`config.mk`:
```
export PLATFORM = ihp-sg13g2
export DESIGN_NAME = clock_set_ctrl
export DESIGN_NICKNAME = d
export VERILOG_FILES = /design/src/rtl/clock_pkg.sv /design/src/rtl/wrap_counter.sv /design/src/rtl/clock_set_ctrl.sv
export SDC_FILE = /design/constraint.sdc
export NUM_CORES = 1
export LEC_CHECK = 0
export BUFFER_PORTS_ARGS = -buffer_cell sg13g2_buf_2
export CAP_MARGIN = 20
export CORE_MARGIN = 22
export CORE_UTILIZATION = 25
export CTS_CLUSTER_DIAMETER = 60
export DETAILED_ROUTE_END_ITERATION = 12
export GPL_ROUTABILITY_DRIVEN = 0
export HOLD_SLACK_MARGIN = 0.03
export SLEW_MARGIN = 0
export SYNTH_ARGS = -nofsm -noshare
export SYNTH_HDL_FRONTEND = slang
export SYNTH_SLANG_ARGS = --single-unit
export TNS_END_PERCENT = 1
```
`constraint.sdc`:
```
create_clock -name clk -period 1.5 [get_ports clk]
set_input_delay 0.15 -clock clk [delete_from_list [all_inputs] [get_ports clk]]
set_output_delay 0.15 -clock clk [all_outputs]
set_load 0.02 [all_outputs]
```
`src/rtl/clock_pkg.sv`:
```
// Shared state type, field limits and widths for the clock-setting controller.
package clock_pkg;

  typedef enum logic [1:0] {
    ST_RUN    = 2'd0,
    ST_SET_HH = 2'd1,
    ST_SET_MM = 2'd2,
    ST_SET_SS = 2'd3
  } state_t;

  localparam int HH_MAX = 23;
  localparam int MS_MAX = 59;
  localparam int HH_W   = 5;
  localparam int MS_W   = 6;

  // Blank bit of the field being edited, ordered {hh, mm, ss}.
  function automatic logic [2:0] fieldMask(input state_t st);
    logic [2:0] mask;
    mask = 3'b000;
    case (st)
      ST_SET_HH: mask = 3'b100;
      ST_SET_MM: mask = 3'b010;
      ST_SET_SS: mask = 3'b001;
      default:   mask = 3'b000;
    endcase
    return mask;
  endfunction

  function automatic state_t nextMode(input state_t st);
    state_t nxt;
    nxt = ST_RUN;
    case (st)
      ST_RUN:    nxt = ST_SET_HH;
      ST_SET_HH: nxt = ST_SET_MM;
      ST_SET_MM: nxt = ST_SET_SS;
      default:   nxt = ST_RUN;
    endcase
    return nxt;
  endfunction

endpackage

```
`src/rtl/wrap_counter.sv`:
```
// Modulo-(MAX+1) up/down counter for one time field; carry flags an increment past MAX.
module wrap_counter #(
  parameter int MAX = 59,
  parameter int W   = 6
) (
  input  logic         clk,
  input  logic         load_zero,
  input  logic         inc,
  input  logic         dec,
  output logic [W-1:0] value,
  output logic         carry
);

  logic [W-1:0] r_value;
  logic         w_atMax;
  logic         w_atZero;

  assign w_atMax  = (r_value == W'(MAX));
  assign w_atZero = (r_value == '0);

  // Simultaneous inc and dec cancel out.
  always_ff @(posedge clk) begin
    if (load_zero) begin
      r_value <= '0;
    end else if (inc && !dec) begin
      r_value <= w_atMax ? '0 : r_value + W'(1);
    end else if (dec && !inc) begin
      r_value <= w_atZero ? W'(MAX) : r_value - W'(1);
    end
  end

  assign value = r_value;
  assign carry = inc && !dec && w_atMax;

endmodule

```
`src/rtl/clock_set_ctrl.sv`:
```
// HH:MM:SS clock with a key-driven set mode and blinking field blanking.
// Define CLOCK_SET_TIMEOUT_EN to build the idle auto-exit from edit.
module clock_set_ctrl
  import clock_pkg::*;
#(
  parameter int BLINK_CYC = 25000000,
  parameter int TIMEOUT_S = 10
) (
  input  logic            clk,
  input  logic            rst,
  input  logic            tick_1hz,
  input  logic            key_mode,
  input  logic            key_inc,
  input  logic            key_dec,
  output logic [HH_W-1:0] hh,
  output logic [MS_W-1:0] mm,
  output logic [MS_W-1:0] ss,
  output logic [1:0]      mode,
  output logic [2:0]      blank
);

  localparam int BW = (BLINK_CYC > 1) ? $clog2(BLINK_CYC) : 1;

  state_t        r_state;
  logic [BW-1:0] r_blinkCnt;
  logic          r_hidden;
  logic [2:0]    r_blank;

  state_t        w_nextState;
  logic [BW-1:0] w_nextCnt;
  logic          w_nextHidden;
  logic          w_isRun;
  logic          w_editOk;
  logic          w_incOk;
  logic          w_decOk;
  logic          w_anyKey;
  logic          w_timeoutHit;
  logic          w_ssInc, w_ssDec, w_ssCarry;
  logic          w_mmInc, w_mmDec, w_mmCarry;
  logic          w_hhInc, w_hhDec;

  assign w_isRun  = (r_state == ST_RUN);
  assign w_anyKey = key_mode | key_inc | key_dec;
  // A mode press wins over inc/dec; inc together with dec is ignored.
  assign w_editOk = !w_isRun && !key_mode && (key_inc ^ key_dec);
  assign w_incOk  = w_editOk && key_inc;
  assign w_decOk  = w_editOk && key_dec;

  // Seconds come from tick_1hz directly, so there is no sub-second phase to carry across edits.
  assign w_ssInc = (w_isRun && tick_1hz) || ((r_state == ST_SET_SS) && w_incOk);
  assign w_ssDec = (r_state == ST_SET_SS) && w_decOk;
  assign w_mmInc = (w_isRun && w_ssCarry) || ((r_state == ST_SET_MM) && w_incOk);
  assign w_mmDec = (r_state == ST_SET_MM) && w_decOk;
  assign w_hhInc = (w_isRun && w_mmCarry) || ((r_state == ST_SET_HH) && w_incOk);
  assign w_hhDec = (r_state == ST_SET_HH) && w_decOk;

  wrap_counter #(.MAX(MS_MAX), .W(MS_W)) u_ss (
    .clk       (clk),
    .load_zero (rst),
    .inc       (w_ssInc),
    .dec       (w_ssDec),
    .value     (ss),
    .carry     (w_ssCarry)
  );

  wrap_counter #(.MAX(MS_MAX), .W(MS_W)) u_mm (
    .clk       (clk),
    .load_zero (rst),
    .inc       (w_mmInc),
    .dec       (w_mmDec),
    .value     (mm),
    .carry     (w_mmCarry)
  );

  wrap_counter #(.MAX(HH_MAX), .W(HH_W)) u_hh (
    .clk       (clk),
    .load_zero (rst),
    .inc       (w_hhInc),
    .dec       (w_hhDec),
    .value     (hh),
    .carry     ()
  );

`ifdef CLOCK_SET_TIMEOUT_EN
  localparam int TW = $clog2(TIMEOUT_S + 1);

  logic [TW-1:0] r_idleSecs;

  assign w_timeoutHit = !w_isRun && !w_anyKey && tick_1hz &&
                        (r_idleSecs == TW'(TIMEOUT_S - 1));

  always_ff @(posedge clk) begin
    if (rst) begin
      r_idleSecs <= '0;
    end else if (w_isRun || w_anyKey || w_timeoutHit) begin
      r_idleSecs <= '0;
    end else if (tick_1hz) begin
      r_idleSecs <= r_idleSecs + TW'(1);
    end
  end
`else
  assign w_timeoutHit = 1'b0;
`endif

  always_comb begin
    w_nextState = r_state;
    if (key_mode) begin
      w_nextState = nextMode(r_state);
    end else if (w_timeoutHit) begin
      w_nextState = ST_RUN;
    end
  end

  // Blink restarts visible on any state change or accepted edit.
  always_comb begin
    w_nextCnt    = r_blinkCnt;
    w_nextHidden = r_hidden;
    if ((w_nextState == ST_RUN) || (w_nextState != r_state) || w_incOk || w_decOk) begin
      w_nextCnt    = '0;
      w_nextHidden = 1'b0;
    end else if (r_blinkCnt == BW'(BLINK_CYC - 1)) begin
      w_nextCnt    = '0;
      w_nextHidden = !r_hidden;
    end else begin
      w_nextCnt    = r_blinkCnt + BW'(1);
    end
  end

  always_ff @(posedge clk) begin
    if (rst) begin
      r_state    <= ST_RUN;
      r_blinkCnt <= '0;
      r_hidden   <= 1'b0;
      r_blank    <= 3'b000;
    end else begin
      r_state    <= w_nextState;
      r_blinkCnt <= w_nextCnt;
      r_hidden   <= w_nextHidden;
      r_blank    <= w_nextHidden ? fieldMask(w_nextState) : 3'b000;
    end
  end

  assign mode  = r_state;
  assign blank = r_blank;

endmodule

```
`ihp-sg13g2_excerpts/config.mk`:
```
# Some lines of ihp-sg13g2/config.mk
# The design's config.mk overrides what is set with ?=.
export DONT_USE_CELLS += \
sg13g2_lgcp_1 \
sg13g2_sighold \
sg13g2_slgcp_1 \
sg13g2_dfrbp_2
export IO_PLACER_V ?= Metal2
export IO_PLACER_H ?= Metal3
export CORE_MARGIN ?= 17.5
export PLACE_DENSITY ?= 0.65
export MIN_ROUTING_LAYER    ?= Metal2
export MAX_ROUTING_LAYER    ?= Metal5
```
`ihp-sg13g2_excerpts/tech.lef`:
```
# Some lines of ihp-sg13g2/lef/sg13g2_tech.lef
LAYER Metal1
  TYPE ROUTING ;
  DIRECTION HORIZONTAL ;
  PITCH 0.42 ;
  WIDTH 0.16 ;
END Metal1
LAYER Metal2
  TYPE ROUTING ;
  DIRECTION VERTICAL ;
  PITCH 0.48 ;
  WIDTH 0.20 ;
END Metal2
LAYER Metal3
  TYPE ROUTING ;
  DIRECTION HORIZONTAL ;
  PITCH 0.42 ;
  WIDTH 0.20 ;
END Metal3
LAYER Metal4
  TYPE ROUTING ;
  DIRECTION VERTICAL ;
  PITCH 0.48 ;
  WIDTH 0.20 ;
END Metal4
LAYER Metal5
  TYPE ROUTING ;
  DIRECTION HORIZONTAL ;
  PITCH 0.42 ;
  WIDTH 0.20 ;
END Metal5
# Some lines of ihp-sg13g2/lef/sg13g2_stdcell.lef
SITE CoreSite
  CLASS CORE ;
  SIZE 0.48 BY 3.78 ;
END CoreSite
```
`ihp-sg13g2_excerpts/setRC.tcl`:
```
# Some lines of ihp-sg13g2/setRC.tcl
# kohm/um and pF/um, for estimates until the routed wires are extracted.
set_layer_rc -layer Metal2 -resistance 2.53519E-03 -capacitance 1.69121E-04
set_layer_rc -layer Metal3 -resistance 1.54329E-03 -capacitance 1.82832E-04
set_layer_rc -layer Metal4 -resistance 6.31424E-04 -capacitance 1.66454E-04
set_layer_rc -layer Metal5 -resistance 6.84051E-04 -capacitance 8.57431E-05
set_wire_rc -signal -resistance 2.07259E-03 -capacitance 1.73072E-04
set_wire_rc -clock -resistance 2.48603E-03 -capacitance 1.44812E-04
```
`ihp-sg13g2_excerpts/cells.lib`:
```
/* Excerpt of the cell library that the flow read, with its values unchanged. It holds, for a
   selection of cell families, the type with the most instances after synthesis (run 1). It also
   covers part of the worst setup path after layout (run 1). Delay tables are given for some arcs of
   that path, cut to the rows and columns near its slews and loads. Everything else is left out. */
/* ihp-sg13g2/lib/sg13g2_stdcell_typ_1p20V_25C.lib */
library (sg13g2_stdcell_typ_1p20V_25C) {
  delay_model : table_lookup;
  capacitive_load_unit (1,pf);
  leakage_power_unit : "1pW";
  time_unit : "1ns";
  voltage_unit : "1V";
  input_threshold_pct_fall : 50;
  input_threshold_pct_rise : 50;
  nom_temperature : 25;
  nom_voltage : 1.2;
  output_threshold_pct_fall : 50;
  output_threshold_pct_rise : 50;
  slew_lower_threshold_pct_fall : 20;
  slew_lower_threshold_pct_rise : 20;
  slew_upper_threshold_pct_fall : 80;
  slew_upper_threshold_pct_rise : 80;
  operating_conditions (sg13g2_stdcell_typ_1p20V_25C) {
    process : 1;
    temperature : 25;
    voltage : 1.2;
  }
  lu_table_template (TIMING_DELAY_7x7ds1) {
    variable_1 : input_net_transition;
    variable_2 : total_output_net_capacitance;
  }
  cell (sg13g2_buf_1) {
    area : 7.2576;
    pin (X) {
      direction : "output";
      function : "A";
      timing () {
        related_pin : "A";
        timing_sense : positive_unate;
        timing_type : combinational;
        cell_rise (TIMING_DELAY_7x7ds1) {
          index_1 ("0.3294, 0.6408, 1.263");
          index_2 ("0.001, 0.0234");
          values ( \
            "0.132908, 0.202704", \
            "0.172056, 0.249008", \
            "0.224761, 0.315172" \
          );
        }
      }
    }
    pin (A) {
      direction : "input";
      capacitance : 0.00226339;
    }
  }
  cell (sg13g2_dfrbpq_1) {
    area : 48.9888;
    cell_leakage_power : 510.516;
    pin (Q) {
      direction : "output";
      function : "IQ";
      timing () {
        related_pin : "CLK";
        timing_sense : non_unate;
        timing_type : rising_edge;
        cell_rise (TIMING_DELAY_7x7ds1) {
          index_1 ("0.0186, 0.0966");
          index_2 ("0.0234, 0.039");
          values ( \
            "0.221556, 0.264872", \
            "0.259702, 0.303134" \
          );
        }
      }
    }
    pin (CLK) {
      direction : "input";
      capacitance : 0.00276968;
    }
    pin (D) {
      direction : "input";
      capacitance : 0.00141962;
    }
    pin (RESET_B) {
      direction : "input";
      capacitance : 0.00508666;
    }
    ff (IQ,IQN) {
      clear : "RESET_B'";
      clocked_on : "CLK";
      next_state : "D";
    }
  }
  cell (sg13g2_nand4_1) {
    area : 10.8864;
    pin (Y) {
      direction : "output";
      function : "!(A*B*C*D)";
      timing () {
        related_pin : "B";
        timing_sense : negative_unate;
        timing_type : combinational;
        cell_fall (TIMING_DELAY_7x7ds1) {
          index_1 ("0.0966, 0.174");
          index_2 ("0.001, 0.0234");
          values ( \
            "0.0971045, 0.281225", \
            "0.115536, 0.311595" \
          );
        }
      }
    }
    pin (A) {
      direction : "input";
      capacitance : 0.00287103;
    }
    pin (B) {
      direction : "input";
      capacitance : 0.00301034;
    }
    pin (C) {
      direction : "input";
      capacitance : 0.00302907;
    }
    pin (D) {
      direction : "input";
      capacitance : 0.00299934;
    }
  }
  cell (sg13g2_nor2_1) {
    area : 7.2576;
    cell_leakage_power : 82.9235;
    pin (Y) {
      direction : "output";
      function : "!(A+B)";
    }
    pin (A) {
      direction : "input";
      capacitance : 0.00304068;
    }
    pin (B) {
      direction : "input";
      capacitance : 0.00291906;
    }
  }
  cell (sg13g2_nor4_2) {
    area : 21.7728;
    pin (Y) {
      direction : "output";
      function : "!(A+B+C+D)";
      timing () {
        related_pin : "A";
        timing_sense : negative_unate;
        timing_type : combinational;
        cell_rise (TIMING_DELAY_7x7ds1) {
          index_1 ("0.174, 0.3294");
          index_2 ("0.001, 0.0468, 0.078");
          values ( \
            "0.153314, 0.431654, 0.616906", \
            "0.175937, 0.465974, 0.651832" \
          );
        }
      }
    }
    pin (A) {
      direction : "input";
      capacitance : 0.00575888;
    }
    pin (B) {
      direction : "input";
      capacitance : 0.00571716;
    }
    pin (C) {
      direction : "input";
      capacitance : 0.00567206;
    }
    pin (D) {
      direction : "input";
      capacitance : 0.00553397;
    }
  }
  cell (sg13g2_xor2_1) {
    area : 14.5152;
    cell_leakage_power : 184.817;
    pin (X) {
      direction : "output";
      function : "(A^B)";
    }
    pin (A) {
      direction : "input";
      capacitance : 0.00574527;
    }
    pin (B) {
      direction : "input";
      capacitance : 0.00513561;
    }
  }
}
```
# Cells and area after synthesis (run 1), for the excerpt's cell types

Instances and area:

| library cell                  | count | total area (sq um) |
|---|---|---|
| dfrbpq_1                      | 48    | 2351.5 |
| nor2_1                        | 41    | 297.6 |
| xor2_1                        | 21    | 304.8 |
| nand4_1                       | 15    | 163.3 |
| buf_1                         | 4     | 29.0 |
| nor4_2                        | 1     | 21.8 |
| types not in the excerpt (26) | 189   | 1934.1 |
| total                         | 319   | 5102.0 |

# Worst setup path after layout (run 1), arc by arc

Loads are pin plus wire capacitance. Wire resistance can move a delay away from a plain table lookup.

Kind: reg-to-reg
Clock arrival at the launching flip-flop: 0.1697 ns

Arcs:

| library cell | arc      | transitions  | input wire delay (ns) | slew at the input (ns) | output load (pF) | cell delay (ns) | arrival at the output (ns) |
|---|---|---|---|---|---|---|---|
| dfrbpq_1     | CLK to Q | rise to rise | 0.0000                | 0.0275                 | 0.0235           | 0.2260          | 0.3958 |
| nand4_1      | B to Y   | rise to fall | 0.0004                | 0.1015                 | 0.0154           | 0.2174          | 0.6135 |
| nor4_2       | A to Y   | fall to rise | 0.0002                | 0.2029                 | 0.0360           | 0.3717          | 0.9854 |
| buf_1        | A to X   | rise to rise | 0.0001                | 0.3572                 | 0.0156           | 0.1824          | 1.1678 |
| nand3_1      | C to Y   | rise to fall | 0.0001                | 0.0778                 | 0.0054           | 0.1043          | 1.2722 |
| xor2_1       | B to X   | fall to fall | 0.0000                | 0.0792                 | 0.0035           | 0.1121          | 1.3843 |
| nor2_1       | B to Y   | fall to rise | 0.0000                | 0.0511                 | 0.0019           | 0.0503          | 1.4346 |

Arrival time: 1.4346 ns
Data required time: 1.5543 ns
Slack: 0.1197 ns

==> impl_summary.txt, run 1 <==
----------------------------------------------------
[Min path]
  Kind of path behind the tightest hold check ... in2reg
  Origin of the worst min-delay path ... rst
  Hold EP ... u_hh.value[3]
  Number of cells on the worst hold path ... 2

[Synth]
  Mux cell area share after synthesis ... roughly 2.1%
  Number of flip-flops and latches in the synthesized netlist ... 48
  Combinational family with the most area after synthesis ... simple AND/OR/NAND/NOR gates
  Area fraction in compound gates after synthesis ... under 10%
  Post-synthesis average cell area ... roughly 16 sq um
  Xor-xnor portion of the synthesized cell area ... a little under 10%
  YS warnings ... 1
  Combined area of all synthesized cells ... 5100 sq um
  Basic-gate share of the synthesized area counting and, or, nand and nor cells ... 28.2%
  Main flop type after synthesis ... sg13g2_dfrbpq_1
  Number of different library cells in the post-synthesis netlist ... 32
  Register area share after synthesis ... between 40 and 50%
  Syn Inst Count ... 319

[CTS]
  CTS root buf ... sg13g2_buf_8
  Cells resized by post-CTS repair ... 0
  Number of hold buffers added after CTS ... 0
  Clock tree from TritonCTS ... built
  Buffers inserted during post-CTS setup optimization ... 0
  Clock latency at the later pin of the worst-skew pair ... 0.18 ns
  Number of clock sinks ... 48
  Inserted Clock Buffers ... 9
  H-tree depth reported by CTS ... 3
  Bufs on Longest Clock Path ... 2
  Clock-pin slew on the worst setup and hold paths ... 0.03 ns

[Worst setup path]
  Cell count of the worst reg-to-reg path ... 6
  Startpoint type of the worst setup path ... flip-flop
  Top fanout value on the critical path ... 8
  Kind of critical path ... reg2reg
  Reg-to-Reg End ... r_blinkCnt[17]
  Flop2flop setup slack ... 0.12 ns
  Data arrival time of the critical path ... around 1.4 ns
  Required arrival time at the worst endpoint ... 1.55 ns
  Category of the worst setup path capture point ... flip-flop
  Startpoint of the worst register-to-register path ... r_blinkCnt[1]

[Drt]
  Number of remaining DRC errors ... 0
  Number of violations reported at the end of detailed-routing iteration 0 ... 75
  Detail-routed via count per cell ... 5.68
  Wirelength, routed ... 8990 um
  Via count ... 2311
  First-pass iteration count of the detailed router ... 4
  Post-route antenna net violation count ... 0
  Wire length per cell ... 22.1 um

[Floorplan]
  Core area ... 19900 sq um
  Count of pins on the block boundary ... 28
  Starting density of the core ... 25.6%
  Horiz. Die Dim ... between 150 and 200 um
  Die ar. ... 34900 sq um
  Overall die height ... approximately 190 um
  Tap Count ... 0
  Site row count ... 37

[Power and ir drop]
  Peak supply drop ... 8.80 mV
  Power per unit of standard cell area ... 462 nW/um^2
  Leakage power ... 893 nW

[Timing]
  Fin Setup TNS ... 0 ns
  Pins over their slew limit ... 0
  Final Hold Vio Count ... 0
  Rel. slew slack ... 85.8%
  Number of failing setup endpoints in the final timing report ... 0
  Final critical path time including I/O delays and setup ... 1.38 ns
  RSZ-0062 raised after global routing ... false
  Max-fanout violation count ... 0
  Worst hold slack across all endpoints ... roughly 0.16 ns
  Period utilisation layout ... between 90 and 100%
  Slew at the pin with the worst max-slew slack ... 0.357 ns
  Fin Clk Skew ... 0.00563 ns
  Achievable Freq ... between 700 and 800 MHz

[Layout]
  Post-layout net count ... 415
  Share of final-layout standard cells stronger than drive strength 1 ... approximately 11%
  Layout area overhead ... 15.5%
  Commonest cells after routing, fill and taps aside ... sg13g2_dfrbpq_1 (48), sg13g2_tiehi (48), sg13g2_nor2_1 (41), sg13g2_buf_2 (28), sg13g2_xor2_1 (21)
  N_diodes ... 0
  Utilization after layout ... 29.6%

[Run status]
  Run status ... finished clean

[Place]
  Post-DP HPWL ... 7070 um
  Count of input and output buffers ... 27

[Global route]
  Pin count of the biggest net entering global routing ... 9
  GRT Metal3 Usage ... 5.91%
  Initial antenna violation count ... 0
  Metal4 routing resource usage after global routing ... 0%
  First-pass GRT wire length ... 14400 um
  Total gr overflow ... 0
  Routing usage on Metal2 ... 9.06%
  Vias in the first global route ... ~2300
  Total track usage ... 3.65%
  Routing layer with the top usage in global route ... Metal2

[Flow run]
  Maximum Capacitance Violations ... 0

----------------------------------------------------
layout make-up:
class / count / area [sq um]
Clock buffer: 9 / 212
Fill cell: 1361 / 14000
Inverter: 12 / 65.3
Multi-Input combinational cell: 245 / 2540
Sequential cell: 48 / 2350
Tie cell: 48 / 348
Timing Repair Buffer: 45 / 377
sequential cells by signal, indices dropped and copies added (netlist names):
| signal | cells |
|---|---|
| r_blinkCnt | 25 |
| u_mm.value | 6 |
| u_ss.value | 6 |
| u_hh.value | 5 |
| blank | 3 |
| mode | 2 |
| r_hidden | 1 |
cells by family after synthesis:
kind of cell | Yosys count
buf+inv | 25
mux | 6
flops | 48
compound gates | 48
simple gates | 157
other cells | 1
xor+xnor | 34
metal layers:
| layer | wire, um | up-vias | part of all wire, % |
|---|---|---|---|
| Metal3 | 3880 | 31 | 43 |
| Metal4 | 83 | 0 | 0.92 |
| Metal2 | 5030 | 999 | 56 |
| Metal1 | - | 1281 | - |
| Metal5 | 0 | - | 0 |
power by group:
group | total [W] | switching, W | internal (W)
clock | 0.000745 | 0.000304 | 0.000440
combinational | 0.000192 | 0.000124 | 0.0000675
sequential | 0.00178 | 0.0000176 | 0.00177
total | 0.00272 | 0.000445 | 0.00228
metrics by stage:
step                cells  power (W)  area [sq um]  setup slack [ns]
global route          407    0.00283          5890            0.0267
CTS                   407    0.00275          5890             0.124
detailed placement    398    0.00199          5680             0.141
global placement      398    0.00199          5680             0.176
finish                407    0.00272          5890             0.120
floorplan             366    0.00195          5440             0.170
cells in the mapped netlist (9+ instances only):
| cell type | instances | area share [%] |
|---|---|---|
| sg13g2_xor2_1 | 21 | 6.0 |
| sg13g2_a21oi_1 | 19 | 3.4 |
| sg13g2_nand3_1 | 14 | 2.5 |
| sg13g2_nor2_1 | 41 | 5.8 |
| sg13g2_nor2b_1 | 9 | 1.6 |
| sg13g2_nand4_1 | 15 | 3.2 |
| sg13g2_nand2_1 | 18 | 2.6 |
| sg13g2_dfrbpq_1 | 48 | 46 |
| sg13g2_o21ai_1 | 16 | 2.8 |
| sg13g2_inv_1 | 12 | 1.3 |
| sg13g2_nor3_1 | 16 | 2.8 |
| sg13g2_xnor2_1 | 13 | 3.7 |
worst max-delay path by stage:
| stage | from | to | slack, ns | cells past startpoint |
|---|---|---|---|---|
| 2_1_floorplan | u_ss.value[1] | u_hh.value[3] | 0.17 | 7 |
| 3_3_place_gp | r_blinkCnt[0] | r_blinkCnt[17] | 0.18 | 6 |
| 3_5_place_dp | r_blinkCnt[6] | r_blinkCnt[17] | 0.14 | 6 |
| 4_1_cts | r_blinkCnt[6] | r_blinkCnt[17] | 0.12 | 6 |
| 5_1_grt | r_blinkCnt[6] | r_blinkCnt[17] | 0.03 | 6 |
| 6_report | r_blinkCnt[1] | r_blinkCnt[17] | 0.12 | 6 |
worst max-delay path, cell delays in order (launching register included):
cell and delay [ns]:
sg13g2_dfrbpq_1 0.23, sg13g2_nand4_1 0.22, sg13g2_nor4_2 0.37, sg13g2_buf_1 0.18
sg13g2_nand3_1 0.10, sg13g2_xor2_1 0.11, sg13g2_nor2_1 0.05
No activity file was read; power rests on OpenSTA's default activity.
==> run 2, diff against run 1 <==
- ABC_AREA: unset -> 1
- clock period: 1.5 -> 1.3 ns (I/O delays scaled with it)
==> run 2 against run 1 <==
The flow now finishes with violations (setup timing). Cell count grew 23%. Core utilization increased by 3.3 points. Sequential share of layout area down 1.8 points. Design area is 5.0% higher. Synthesized cell count rose by 9.4%. Worst setup slack lost 0.37 ns. Clock power decreased by 25%. First-iteration DRC count rose by 13%. Register-to-register slack got worse by 0.37 ns.
==> impl_summary.txt, run 2 <==
----------------------------------------------------
[Layout]
  Final standard cell count with taps included and fillers excluded ... 502 (+23%)
  Flip-flop count of the largest register, all copies and words added ... 25 (unchanged)
  Largest register by flop count ... r_blinkCnt
  Most common library cell in the layout ignoring fill and taps ... sg13g2_buf_1
  Layout area overhead ... 29.0%
  Commonest cells after routing, fill and taps aside ... sg13g2_buf_1 (67), sg13g2_nor2_1 (54), sg13g2_tiehi (48), sg13g2_inv_1 (46), sg13g2_dfrbpq_1 (46)
  Utilization after layout ... 32.9% (+3.3 points)
  N_diodes ... 0 (unchanged)
  Share of final-layout standard cells stronger than drive strength 1 ... 16.3% (+5.3 points)
  Final design area excluding fillers ... 6190 sq um (+5.0%)
  Post-layout net count ... 510 (+23%)

[Worst setup path]
  Data arrival time of the critical path ... 1.67 ns (+0.24 ns)
  Kind of critical path ... reg2reg
  Worst setup path endpoint ... r_blinkCnt[24]
  Required arrival time at the worst endpoint ... 1.42 ns (-0.13 ns)
  Critical Path Start ... r_blinkCnt[1]
  Top fanout value on the critical path ... 4 (-4)
  Startpoint type of the worst setup path ... flip-flop
  Flop2flop setup slack ... -0.25 ns (-0.37 ns)
  Category of the worst setup path capture point ... flip-flop
  Startpoint of the worst register-to-register path ... r_blinkCnt[1]
  Reg-to-Reg End ... r_blinkCnt[24]
  Cell count of the worst reg-to-reg path ... 13 (+7)

[Timing]
  Period utilisation layout ... 119% (+27 points)
  Final critical path time including I/O delays and setup ... 1.55 ns (+0.170 ns)
  RSZ-0062 raised after global routing ... true
  Rel. slew slack ... 92.0% (+6.2 points)
  Pins over their slew limit ... 0 (unchanged)
  Achievable Freq ... 645 MHz (-11%)
  Max-fanout violation count ... 0 (unchanged)
  Number of failing setup endpoints in the final timing report ... 11 (+11)
  Final Hold Vio Count ... 0 (unchanged)
  Fin Clk Skew ... 0.00540 ns (-0.000225 ns)
  Setup slack after layout ... -0.251 ns (-0.370 ns)
  Slew at the pin with the worst max-slew slack ... 0.201 ns (-0.156 ns)

[Power and ir drop]
  Leakage power ... 802 nW (-10%)
  Peak supply drop ... 3.36 mV (-62%)
  Power per unit of standard cell area ... 462 nW/um^2 (about the same)
  Overall power consumption ... 0.00286 W (+5.0%)

[Min path]
  Kind of path behind the tightest hold check ... in2reg

[Global route]
  First-pass GRT wire length ... 14900 um (+3.4%)
  Pin count of the biggest net entering global routing ... 9 (unchanged)
  Total gr overflow ... 0 (unchanged)
  Vias in the first global route ... 2589 (+10%)
  Total track usage ... 3.83% (+0.17 points)
  Initial antenna violation count ... 0 (unchanged)

[CTS]
  Number of clock sinks ... 48 (unchanged)
  Clock tree from TritonCTS ... built
  Bufs on Longest Clock Path ... 2 (unchanged)
  CTS root buf ... sg13g2_buf_4
  Inserted Clock Buffers ... 9 (unchanged)
  Clock latency at the later pin of the worst-skew pair ... 0.23 ns (+0.05 ns)
  Clock-pin slew on the worst setup and hold paths ... 0.05 ns (+0.02 ns)
  H-tree depth reported by CTS ... 3 (unchanged)

[Floorplan]
  Horiz. Die Dim ... 183 um (-2.3%)
  Die ar. ... 33300 sq um (-4.6%)
  Overall die height ... 183 um (-2.3%)
  Count of pins on the block boundary ... 28 (unchanged)
  Starting density of the core ... 25.5% (-0.088 points)
  Core area ... 18800 sq um (-5.7%)
  Site row count ... 36 (-2.7%)
  Tap Count ... 0 (unchanged)

[Synth]
  Mux cell area share after synthesis ... 0% (-2.1 points)
  Post-synthesis average cell area ... 13.7 sq um (-14%)
  Number of flip-flops and latches in the synthesized netlist ... 48 (unchanged)
  Leading post-synthesis cells by instance count ... sg13g2_nor2_1 (63), sg13g2_inv_1 (54), sg13g2_dfrbpq_1 (48)
  Xor-xnor portion of the synthesized cell area ... 1.82% (-7.9 points)
  Area fraction in compound gates after synthesis ... 11.0% (+1.3 points)
  Register area share after synthesis ... 49.0% (+2.9 points)
  Top area cells in the synthesized netlist ... sg13g2_dfrbpq_1 (49%), sg13g2_nor2_1 (9.5%), sg13g2_nand2_1 (6.5%)
  Syn Inst Count ... 349 (+9.4%)
  Number of different library cells in the post-synthesis netlist ... 26 (-19%)
  Area share of the leading cell type in the synthesized netlist ... 49.0% (+2.9 points)
  Most common cell in the synthesized netlist ... sg13g2_nor2_1
  Basic-gate share of the synthesized area counting and, or, nand and nor cells ... 31.2% (+2.9 points)
  Yosys top cell by area ... sg13g2_dfrbpq_1
  Combinational family with the most area after synthesis ... simple AND/OR/NAND/NOR gates
  Combined area of all synthesized cells ... 4800 sq um (-6.0%)
  YS warnings ... 1 (unchanged)
  Main flop type after synthesis ... sg13g2_dfrbpq_1

[Drt]
  Wire length per cell ... 18.2 um (-18%)
  Number of violations reported at the end of detailed-routing iteration 0 ... 85 (+13%)
  Wirelength, routed ... 9140 um (+1.7%)
  Post-route antenna net violation count ... 0 (unchanged)
  Metal2 layer wirelength in the final routing ... 5150 um (+2.3%)
  Number of remaining DRC errors ... 0 (unchanged)
  Via count ... 2607 (+13%)
  First-pass iteration count of the detailed router ... 4 (unchanged)
  Metal4 wire length ... 172 um (+110%)
  Detail-routed via count per cell ... 5.19 (-8.5%)
  Metal3 WL ... 3810 um (-1.6%)

[Run status]
  Run status ... finished with violations
  Violated checks ... setup timing

[Place]
  Setup slack at placement ... -0.275 ns (-0.416 ns)
  Placed cell count ... 492 (+24%)
  Cell area after placement ... 5910 sq um (+4.0%)
  Count of input and output buffers ... 27 (unchanged)
  Post-DP HPWL ... 7370 um (+4.3%)

[Flow run]
  Maximum Capacitance Violations ... 0 (unchanged)

----------------------------------------------------
## run 2: cell families after synthesis
group	count (synthesis)
flops	48
simple gates	180
other cells	1
xor+xnor	6
compound gates	55
buf+inv	59
## run 2: how the worst min path moves through the flow
stage                   start              to  slack [ns]  cells after the start
5_1_grt              key_mode         mode[0]        0.12                      3
6_report             key_mode         mode[0]        0.13                      3
3_3_place_gp   r_blinkCnt[23]  r_blinkCnt[23]        0.29                      2
3_5_place_dp   r_blinkCnt[16]  r_blinkCnt[16]        0.30                      2
4_1_cts              key_mode         mode[0]        0.12                      3
2_1_floorplan   r_blinkCnt[0]   r_blinkCnt[0]        0.26                      1
## run 2: metrics by stage
step | hold WS, ns | TNS, ns
after floorplan | 0.258 | -3.71
after global placement | 0.289 | -1.51
after detailed placement | 0.299 | -2.12
after CTS | 0.118 | -2.08
after global routing | 0.121 | -4.47
final | 0.130 | -1.83
## run 2: what timing repair did
item,CTS,global route
gates resized for setup,9,27
setup buffers,1,0
cloned,0,0
hold endpoints to repair,0,0
endpoints found under the setup margin,21,38
hold buffers,0,0
pin swaps,3,6
## run 2: metal layers
metal | up-vias | GRT usage, % | part of all wire [%]
Metal1 | 1444 | - | -
Metal2 | 1113 | 9.57 | 56
Metal3 | 48 | 6.09 | 42
Metal4 | 2 | 0.0542 | 1.9
Metal5 | - | 0 | 0.066
## run 2: where the power goes
part	internal, W	switching (W)
clock network	0.000255	0.000307
registers	0.00203	0.0000113
logic	0.0000847	0.000169
## run 2: worst max-delay path, stage by stage (launching register included)
cell and delay, ns:
sg13g2_dfrbpq_1 0.19, sg13g2_nand2_2 0.06, sg13g2_nor3_2 0.08, sg13g2_nand4_1 0.16, sg13g2_nor3_2 0.12, sg13g2_nand3_1 0.12
sg13g2_nor3_2 0.10, sg13g2_nand3_1 0.10, sg13g2_buf_4 0.10, sg13g2_nor2_2 0.06, sg13g2_nand2b_2 0.07, sg13g2_nor2_2 0.10
sg13g2_nand3_1 0.08, sg13g2_nor2b_1 0.08
## run 2: area by class of cell
type                            count  area, sq um
Timing Repair Buffer              102          824
Sequential cell                    48         2360
Inverter                           54          312
Tie cell                           48          348
Multi-Input combinational cell    241         2220
Fill cell                        1283        12600
Clock buffer                        9          131
==> run 3, diff against run 2 <==
- SYNTH_HIERARCHICAL: unset -> 1
==> run 3 against run 2 <==
Register-to-register slack got worse by 0.27 ns. Die area increased by 6.8%. Clock power increased by 69%. First-iteration DRC count increased by 25%. The run still ends with setup timing unresolved. Worst setup slack got worse by 0.27 ns. Combinational power increased by 56%. Sequential power about the same. Clock skew decreased by 0.0016 ns. Largest power group unchanged. Hold slack improved by 0.13 ns. Maximum frequency decreased by 15%. Sequential share of layout area decreased by 3.6 points.
==> impl_summary.txt, run 3 <==
----------------------------------------------------
[Worst setup path]
  Required arrival time at the worst endpoint ... 1.35 ns (-0.07 ns)
  Startpoint type of the worst setup path ... flip-flop
  Category of the worst setup path capture point ... flip-flop
  Crit path buffers/inverters ... 6 (+5)
  Top cell family by delay on the critical path ... simple AND/OR/NAND/NOR gates
  Cell with the biggest individual delay on the critical path ... sg13g2_dfrbpq_2
  Kind of critical path ... reg2reg
  Reg-to-Reg End ... u_hh/value[1]
  Data arrival time of the critical path ... 1.87 ns (+0.20 ns)
  Top fanout value on the critical path ... 4 (unchanged)
  Startpoint of the worst register-to-register path ... mode[1]
  Cell count of the worst reg-to-reg path ... 22 (+9)
  Flop2flop setup slack ... -0.52 ns (-0.27 ns)
  Crit path cell chain ... inv_4 -> nor2_2 -> nor2_2 -> nor2b_2 -> inv_2 -> nor2_2 -> inv_2 -> nor2_2 -> nand3_1 -> o21ai_1 -> inv_1 -> nor2_2 -> inv_2 -> nor2_2 -> nand3_1 -> o21ai_1 -> inv_4 -> nor2_2 -> nand2_1 -> o21ai_1 -> o21ai_1 -> a21oi_1
  Critical Path Start ... mode[1]
  Delay of the slowest cell on the worst path ... 0.21 ns (+0.02 ns)
  Most common cell on crit path ... sg13g2_nor2_2

[Layout]
  Register area ... 2360 sq um (+0.23%)
  Share of final-layout standard cells stronger than drive strength 1 ... 21.4% (+5.1 points)
  Flip-flop count of the largest register, all copies and words added ... 25 (unchanged)
  Post-layout net count ... 567 (+11%)
  Layout area overhead ... 31.0%
  Filler cell count ... 1400 (+9.1%)
  Final design area excluding fillers ... 6850 sq um (+11%)
  Multi-input combinational cell area ... 2540 sq um (+15%)
  Commonest cells after routing, fill and taps aside ... sg13g2_buf_1 (93), sg13g2_nand2_1 (54), sg13g2_tiehi (48), sg13g2_inv_1 (46)
  Largest register by flop count ... r_blinkCnt
  N_diodes ... 0 (unchanged)
  Most common library cell in the layout ignoring fill and taps ... sg13g2_buf_1

[Min path]
  Number of cells on the worst hold path ... 4 (+1)
  Hold EP ... mode[1]
  Origin of the worst min-delay path ... key_mode
  Kind of path behind the tightest hold check ... in2reg

[CTS]
  Clock tree from TritonCTS ... built
  CTS root buf ... sg13g2_buf_8
  Number of hold buffers added after CTS ... 0 (unchanged)
  Inserted Clock Buffers ... 9 (unchanged)
  Bufs on Longest Clock Path ... 2 (unchanged)
  H-tree depth reported by CTS ... 3 (unchanged)
  Clock-pin slew on the worst setup and hold paths ... 0.03 ns (-0.02 ns)
  Clock latency at the later pin of the worst-skew pair ... 0.18 ns (-0.05 ns)
  Number of clock sinks ... 48 (unchanged)

[Flow run]
  Maximum Capacitance Violations ... 0 (unchanged)

[Floorplan]
  Site row count ... 38 (+5.6%)
  Tap Count ... 0 (unchanged)
  Die ar. ... 35600 sq um (+6.8%)
  Horiz. Die Dim ... 189 um (+3.4%)
  Overall die height ... 189 um (+3.4%)
  Count of pins on the block boundary ... 28 (unchanged)
  Core area ... 20800 sq um (+10%)
  Starting density of the core ... 25.2% (-0.30 points)

[Timing]
  Achievable Freq ... 549 MHz (-15%)
  Number of failing setup endpoints in the final timing report ... 26 (+15)
  Fin Clk Skew ... 0.00382 ns (-0.00158 ns)
  RSZ-0062 raised after global routing ... true
  Max-fanout violation count ... 0 (unchanged)
  Slew at the pin with the worst max-slew slack ... 0.226 ns (+0.0247 ns)
  Pins over their slew limit ... 0 (unchanged)
  Final critical path time including I/O delays and setup ... 1.82 ns (+0.270 ns)
  Worst hold slack across all endpoints ... 0.258 ns (+0.127 ns)
  Setup slack after layout ... -0.521 ns (-0.270 ns)
  Period utilisation layout ... 140% (+21 points)
  Final Hold Vio Count ... 0 (unchanged)
  Rel. slew slack ... 91.0% (-0.99 points)

[Drt]
  Post-route antenna net violation count ... 0 (unchanged)
  Wirelength, routed ... 9740 um (+6.6%)
  Number of violations reported at the end of detailed-routing iteration 0 ... 106 (+25%)
  Wire length per cell ... 17.2 um (-5.3%)
  First-pass iteration count of the detailed router ... 4 (unchanged)
  Via count ... 2813 (+7.9%)
  Detail-routed via count per cell ... 4.98 (-4.1%)
  Number of remaining DRC errors ... 0 (unchanged)

[Global route]
  Vias in the first global route ... 2804 (+8.3%)
  Pin count of the biggest net entering global routing ... 9 (unchanged)
  Initial antenna violation count ... 0 (unchanged)
  First-pass GRT wire length ... 15700 um (+5.2%)
  Total track usage ... 3.78% (-0.052 points)
  Total gr overflow ... 0 (unchanged)

[Place]
  Cell area after placement ... 6410 sq um (+8.6%)
  Post-DP HPWL ... 7770 um (+5.4%)
  Count of input and output buffers ... 27 (unchanged)

[Power and ir drop]
  Sw Ratio ... 18.7% (+1.6 points)
  Fraction of power consumed by the clock network ... 27.8% (+8.1 points)
  Peak supply drop ... 7.44 mV (+120%)
  Power per unit of standard cell area ... 498 nW/um^2 (+7.7%)
  Leakage power ... 890 nW (+11%)
  Net switching component of the power ... 0.000637 W (+31%)
  Flop pwr share ... 60.6% (-11 points)
  Part of the total power dissipated in combinational logic ... 11.6% (+2.7 points)
  Cell-internal power ... 0.00277 W (+17%)

[Run status]
  Violated checks ... setup timing
  Run status ... finished with violations

[Synth]
  YS warnings ... 6 (+5)
  Syn Inst Count ... 389 (+11%)
  Post-synthesis average cell area ... 13.4 sq um (-2.2%)
  Combined area of all synthesized cells ... 5230 sq um (+9.0%)

----------------------------------------------------
==> run 3: metrics by stage <==
step | TNS (ns) | worst slack, ns | power, W | instances | util, %
2_1_floorplan | -5.70 | -0.551 | 0.00234 | 433 | -
3_3_place_gp | -4.38 | -0.420 | 0.00246 | 535 | 30.9
3_5_place_dp | -6.82 | -0.512 | 0.00247 | 535 | 30.9
4_1_cts | -7.09 | -0.476 | 0.00345 | 559 | 32.7
5_1_grt | -12.32 | -0.704 | 0.00355 | 565 | 33.0
6_report | -7.40 | -0.521 | 0.00341 | 565 | 33.0
==> run 3: power groups by stage <==
| stage | Clock (W) | Sequential (W) | Combinational, W |
|---|---|---|---|
| after floorplan | 0 | 0.00212 | 0.000224 |
| after global placement | 0 | 0.00208 | 0.000380 |
| after detailed placement | 0 | 0.00209 | 0.000384 |
| after CTS | 0.000991 | 0.00207 | 0.000390 |
| after global routing | 0.00104 | 0.00207 | 0.000442 |
| final | 0.000948 | 0.00207 | 0.000396 |
==> run 3: tightest hold or removal path: stages <==
cell,delay [ns]
sg13g2_buf_2,0.07
sg13g2_buf_1,0.09
sg13g2_o21ai_1,0.09
sg13g2_nor2_1,0.03
==> run 3: layout make-up <==
cell class / count / area share [%]
clock buffers: 15 / 3.73
multi-input cells: 275 / 37.1
inverters: 58 / 5.14
repair buffers: 121 / 14.6
tie cells: 48 / 5.08
flip-flops and latches: 48 / 34.4
==> run 3: per-layer routing <==
layer	GRT usage [%]	vias to the layer above	wire length, um
Metal2	9.48	1193	5480
Metal3	6.02	37	4110
Metal4	0	0	154
Metal5	0	-	0
Metal1	-	1583	-
==> run 3: repair_timing <==
action,in CTS,in global routing
endpoints found under the setup margin,39,44
setup buffers,9,6
pin swaps,8,11
gates resized for setup,13,10
==> run 3: how the worst max path moves through the flow <==
stage | to | cells past startpoint | slack, ns
6_report | u_hh/value[1] | 22 | -0.52
5_1_grt | u_hh/value[1] | 22 | -0.70
4_1_cts | u_hh/value[3] | 23 | -0.48
3_5_place_dp | u_hh/value[3] | 23 | -0.51
3_3_place_gp | u_hh/value[4] | 23 | -0.42
2_1_floorplan | u_hh/value[3] | 23 | -0.55
